### src/rtl/sha256_w_expander_param.sv
// SHA-256 message-schedule expander, WPC words per beat.
// Accepts one 512-bit block and streams W[0..ROUNDS-1] over a valid/ready
// interface.
//
// Ports:
//   clk, rst     clock; asynchronous active-high reset
//   load_valid   block_in is valid
//   load_ready   block is accepted on load_valid && load_ready (high only in IDLE)
//   block_in     message block, [511:480] = W[0] ... [31:0] = W[15]
//   abort        synchronous abandon of the block being streamed
//   w_valid      w_out holds valid words (high only in RUN)
//   w_ready      consumer accepts the beat on w_valid && w_ready
//   w_out        W[t..t+WPC-1], W[t] in the MSBs, driven straight from the window registers
//   w_round      index t of the word in the MSBs of w_out
//   done         one-cycle pulse after the last beat of a block transfers
module sha256_w_expander_param #(
  parameter int unsigned WPC    = 1,
  parameter int unsigned ROUNDS = 64
) (
  input  logic              clk,
  input  logic              rst,
  input  logic              load_valid,
  output logic              load_ready,
  input  logic [511:0]      block_in,
  input  logic              abort,
  output logic              w_valid,
  input  logic              w_ready,
  output logic [32*WPC-1:0] w_out,
  output logic [5:0]        w_round,
  output logic              done
);

  if (!((WPC == 1 || WPC == 2 || WPC == 4) &&
        ROUNDS >= 16 && ROUNDS <= 64 && (ROUNDS % WPC) == 0)) begin : g_bad_params
    $error("sha256_w_expander_param: illegal WPC/ROUNDS combination");
  end

  typedef enum logic {IDLE, RUN} state_t;

  localparam logic [5:0] LAST_T = 6'(ROUNDS - WPC);
  localparam logic [5:0] STEP   = 6'(WPC);

  state_t      state, state_n;
  logic [31:0] win   [16];
  logic [31:0] win_n [16];
  logic [31:0] ext   [16+WPC];
  logic [5:0]  t, t_n;
  logic        done_n;

  function automatic logic [31:0] sig0(input logic [31:0] x);
    return {x[6:0], x[31:7]} ^ {x[17:0], x[31:18]} ^ (x >> 3);
  endfunction

  function automatic logic [31:0] sig1(input logic [31:0] x);
    return {x[16:0], x[31:17]} ^ {x[18:0], x[31:19]} ^ (x >> 10);
  endfunction

  // Extended window: entries 16.. are the new words. Entry 16+k reads
  // entry 14+k, so for WPC > 1 the words produced this cycle feed the
  // later ones through the W[j-2] term, exactly as in a serial schedule.
  always_comb begin
    for (int unsigned i = 0; i < 16; i++) begin
      ext[i] = win[i];
    end
    for (int unsigned k = 0; k < WPC; k++) begin
      ext[16+k] = sig1(ext[14+k]) + ext[9+k] + sig0(ext[1+k]) + ext[k];
    end
  end

  always_comb begin
    state_n    = state;
    t_n        = t;
    done_n     = 1'b0;
    load_ready = (state == IDLE);
    w_valid    = (state == RUN);
    for (int unsigned i = 0; i < 16; i++) begin
      win_n[i] = win[i];
    end
    case (state)
      IDLE: begin
        if (load_valid) begin
          state_n = RUN;
          t_n     = '0;
          for (int unsigned i = 0; i < 16; i++) begin
            win_n[i] = block_in[511-32*i -: 32];
          end
        end
      end
      RUN: begin
        if (abort) begin
          state_n = IDLE;
        end else if (w_ready) begin
          if (t == LAST_T) begin
            // Window and t are left untouched on the final beat so no
            // word past W[ROUNDS-1] ever reaches w_out.
            state_n = IDLE;
            done_n  = 1'b1;
          end else begin
            t_n = t + STEP;
            for (int unsigned i = 0; i < 16; i++) begin
              win_n[i] = ext[i+WPC];
            end
          end
        end
      end
      default: state_n = IDLE;
    endcase
  end

  always_ff @(posedge clk or posedge rst) begin
    if (rst) begin
      state <= IDLE;
      t     <= '0;
      done  <= 1'b0;
      for (int unsigned i = 0; i < 16; i++) begin
        win[i] <= '0;
      end
    end else begin
      state <= state_n;
      t     <= t_n;
      done  <= done_n;
      for (int unsigned i = 0; i < 16; i++) begin
        win[i] <= win_n[i];
      end
    end
  end

  always_comb begin
    w_out = '0;
    for (int unsigned k = 0; k < WPC; k++) begin
      w_out[32*(WPC-1-k) +: 32] = win[k];
    end
  end

  assign w_round = t;

endmodule

### config.mk
export PLATFORM = ihp-sg13g2
export DESIGN_NAME = sha256_w_expander_param
export DESIGN_NICKNAME = d
export VERILOG_FILES = /design/src/rtl/sha256_w_expander_param.sv
export SDC_FILE = /design/constraint.sdc
export NUM_CORES = 2
export LEC_CHECK = 0
export ABC_CLOCK_PERIOD_IN_PS = 11400
export BUFFER_PORTS_ARGS = -buffer_cell sg13g2_buf_2
export CORE_ASPECT_RATIO = 1.75
export CORE_MARGIN = 20
export CORE_UTILIZATION = 39
export CTS_CLUSTER_SIZE = 8
export DETAILED_ROUTE_END_ITERATION = 10
export RECOVER_POWER = 100
export SYNTH_ARGS = -nofsm -noshare
export SYNTH_HDL_FRONTEND = slang
export SYNTH_SLANG_ARGS = --single-unit
export TNS_END_PERCENT = 20
### constraint.sdc
create_clock -name clk -period 11.4 [get_ports clk]
set_clock_uncertainty 0.2 [all_clocks]
set_input_delay 0.57 -clock clk [delete_from_list [all_inputs] [get_ports clk]]
set_output_delay 0.57 -clock clk [all_outputs]
set_load 0.01 [all_outputs]
==> flow_summary.toml <==
[clock_network]
cts_hold_buf = 0
cts_buffers = 82
root_buffer = "buf_16"
clk_path_buf_depth = 3
cts_setup_buffers = 0
insertion_delay_ns = 0.35
cts.clk_slew.worst_paths_ns = 0.02
ctsResizeCount = 0
cts_tree = "built"
cts.sinks = 520
htreeDepth = 4

[worst_setup_path]
path_class = "flip-flop to flip-flop"
worst_ep_arrival_time_ns = 3.72
start_kind = "flip-flop"
end_kind = "flip-flop"
required_ns = 11.39
crit_path_max_fanout = 6

[timing]
min_period_ns = 3.73
hold_violations = 0
worst_slew_pin_slew_ns = 0.519
fmax_ghz = 0.268
finalCritPeriodShare_pct = 32.7
drv_fanout = 1
finalSetupViolations = 0
rsz0062_at_grt = "no"
drv_slew = 0
worst_slack_ns = 7.67
maxSlewHeadroom_pct = 79.3
tns_ns = 0

[floorplanning]
rows = 131
die-height_um = 539
core_sq_um = 141000
start_util_pct = 39.4
boundaryPins = 558
die_area_sq_um = 175000
num_tap_cells = 0
die_w_um = 325

[yosys]
yosys_register_bits = 520
ys_seq_area_share_pct = 45.9
syn_area_sq_um = 55500
yosys.area.top_type = "dfrbpq_1"
post-synth-top-count-cell = "a21oi_1"
dominantRegCellSynth = "dfrbpq_1"
synth_nets = 4320
ys_types = 35
netlist_instances = 3803
avgSynthCellArea_sq_um = 14.6
synth_top_area_share_pct = 45.9
synthesis.yosys.warnings = 1
synthTopCellsByCount = "585 x a21oi_1, 572 x o21ai_1, 554 x nand2_1"
ys_top_cells_by_area = "dfrbpq_1 46%, a21oi_1 9.6%, o21ai_1 9.4%"

[drt]
first_pass_iters = 5
via_per_inst = 6.46
vias = 28900
wirelength_mm = 170
wl_per_cell_um = 38.0
ant_nets = 0
drt-initial-drc-count = 2209
drc = 0

[global_route]
grt-ovfl-total = 0
grt_antenna_before_repair = 4
grt_max_degree = 17
grt_pass1_vias = 28300
grt_first_pass_wirelength_mm = 236
globalRouteTotalUtil_pct = 12.4

[placed_design]
hpwl_mm = 144
pre_cts_slack_ns = 7.92
place_congestion = 0.625
io_buffers = 557

[run_status]
violations = "max-fanout violations"
outcome = "finished, violations left"

[final_layout]
area_delta_synth_final_pct = 16.8
drive_above_1_share_pct = 13.8
antennaDiodeCount = 0
fillerInstances = 8592
final_nets = 4983

[flow_run]
drv_cap = 0

[hold_path]
min_path_type = "flip-flop to flip-flop"
## flip-flops by register name, summed over array words and instances (netlist names)
register	flops
ext	480
done	1
w_out	32
w_valid	1
w_round	6
## kinds of logic (layout without fill, tap and decap cells)
group           after synthesis  count (layout)  share of synthesized area, %
xor+xnor                    295             295                          7.72
buf+inv                     421            1097                          5.69
flops                       520             520                          45.9
simple gates               1335            1335                          19.9
compound gates             1221            1221                          20.4
mux                          11              11                         0.360
## worst max-delay path: stages, from the launching register on
cell      delay [ns]
dfrbpq_1        0.27
xnor2_1         0.23
xnor2_1         0.24
xnor2_1         0.20
xnor2_1         0.14
xnor2_1         0.23
o21ai_1         0.08
a21oi_1         0.10
o21ai_1         0.11
o21ai_1         0.41
and3_1          0.29
nor3_1          0.07
nor4_1          0.28
nand2_1         0.22
xnor2_1         0.22
a21oi_1         0.16
o21ai_1         0.12
## metal layers
metal	track usage [%]	wire [um]	vias up
Metal5	0	125	-
Metal4	1.24	11500	22
Metal3	20.3	79400	1023
Metal2	29.0	79400	13500
Metal1	-	-	14400
## path summary, 6_finish.rpt
| path | start | to | slack, ns | cells past startpoint |
|---|---|---|---|---|
| max reg2reg | ext[89] | ext[57] | 7.67 | 16 |
| min in group asynchronous | rst | ext[161] | 0.39 | 2 |
| min | ext[390] | ext[390] | 0.08 | 2 |
| min reg2reg | ext[390] | ext[390] | 0.08 | 2 |
| max | ext[89] | ext[57] | 7.67 | 16 |
| max in group asynchronous | rst | ext[223] | 8.74 | 9 |
## layout by cell type (no fill, tap or decap), types with 27 or more instances in the layout
cell type    n
a21o_1      35
dfrbpq_1   520
inv_1       27
xnor2_1    239
nor2_1     120
nand3_1     32
and2_1     500
a21oi_1    587
buf_1      458
nand2_1    556
o21ai_1    572
xor2_1      56
buf_16      97
buf_2      515
## per-stage QoR
stage	hold slack (ns)	area (sq um)	util [%]	std cells
5_1_grt	0.0896	64800	46.0	4479
3_3_place_gp	0.0702	60600	43.0	4382
4_1_cts	0.0815	65000	46.1	4479
2_1_floorplan	0.0612	55500	-	3803
3_5_place_dp	0.0744	60600	43.0	4382
6_report	0.0774	64800	46.0	4479
## layout make-up
| cell class | instances | area (sq um) | share of cell area [%] |
|---|---|---|---|
| repair buffers | 973 | 8000 | 12.3 |
| multi-input cells | 2862 | 26800 | 41.4 |
| flip-flops and latches | 520 | 25500 | 39.3 |
| inverters | 27 | 147 | 0.227 |
| clock buffers | 97 | 4400 | 6.79 |
Power is left out: the tool's default activity adds up to more than one toggle a clock period on the data nets, which glitch-free logic cannot reach.
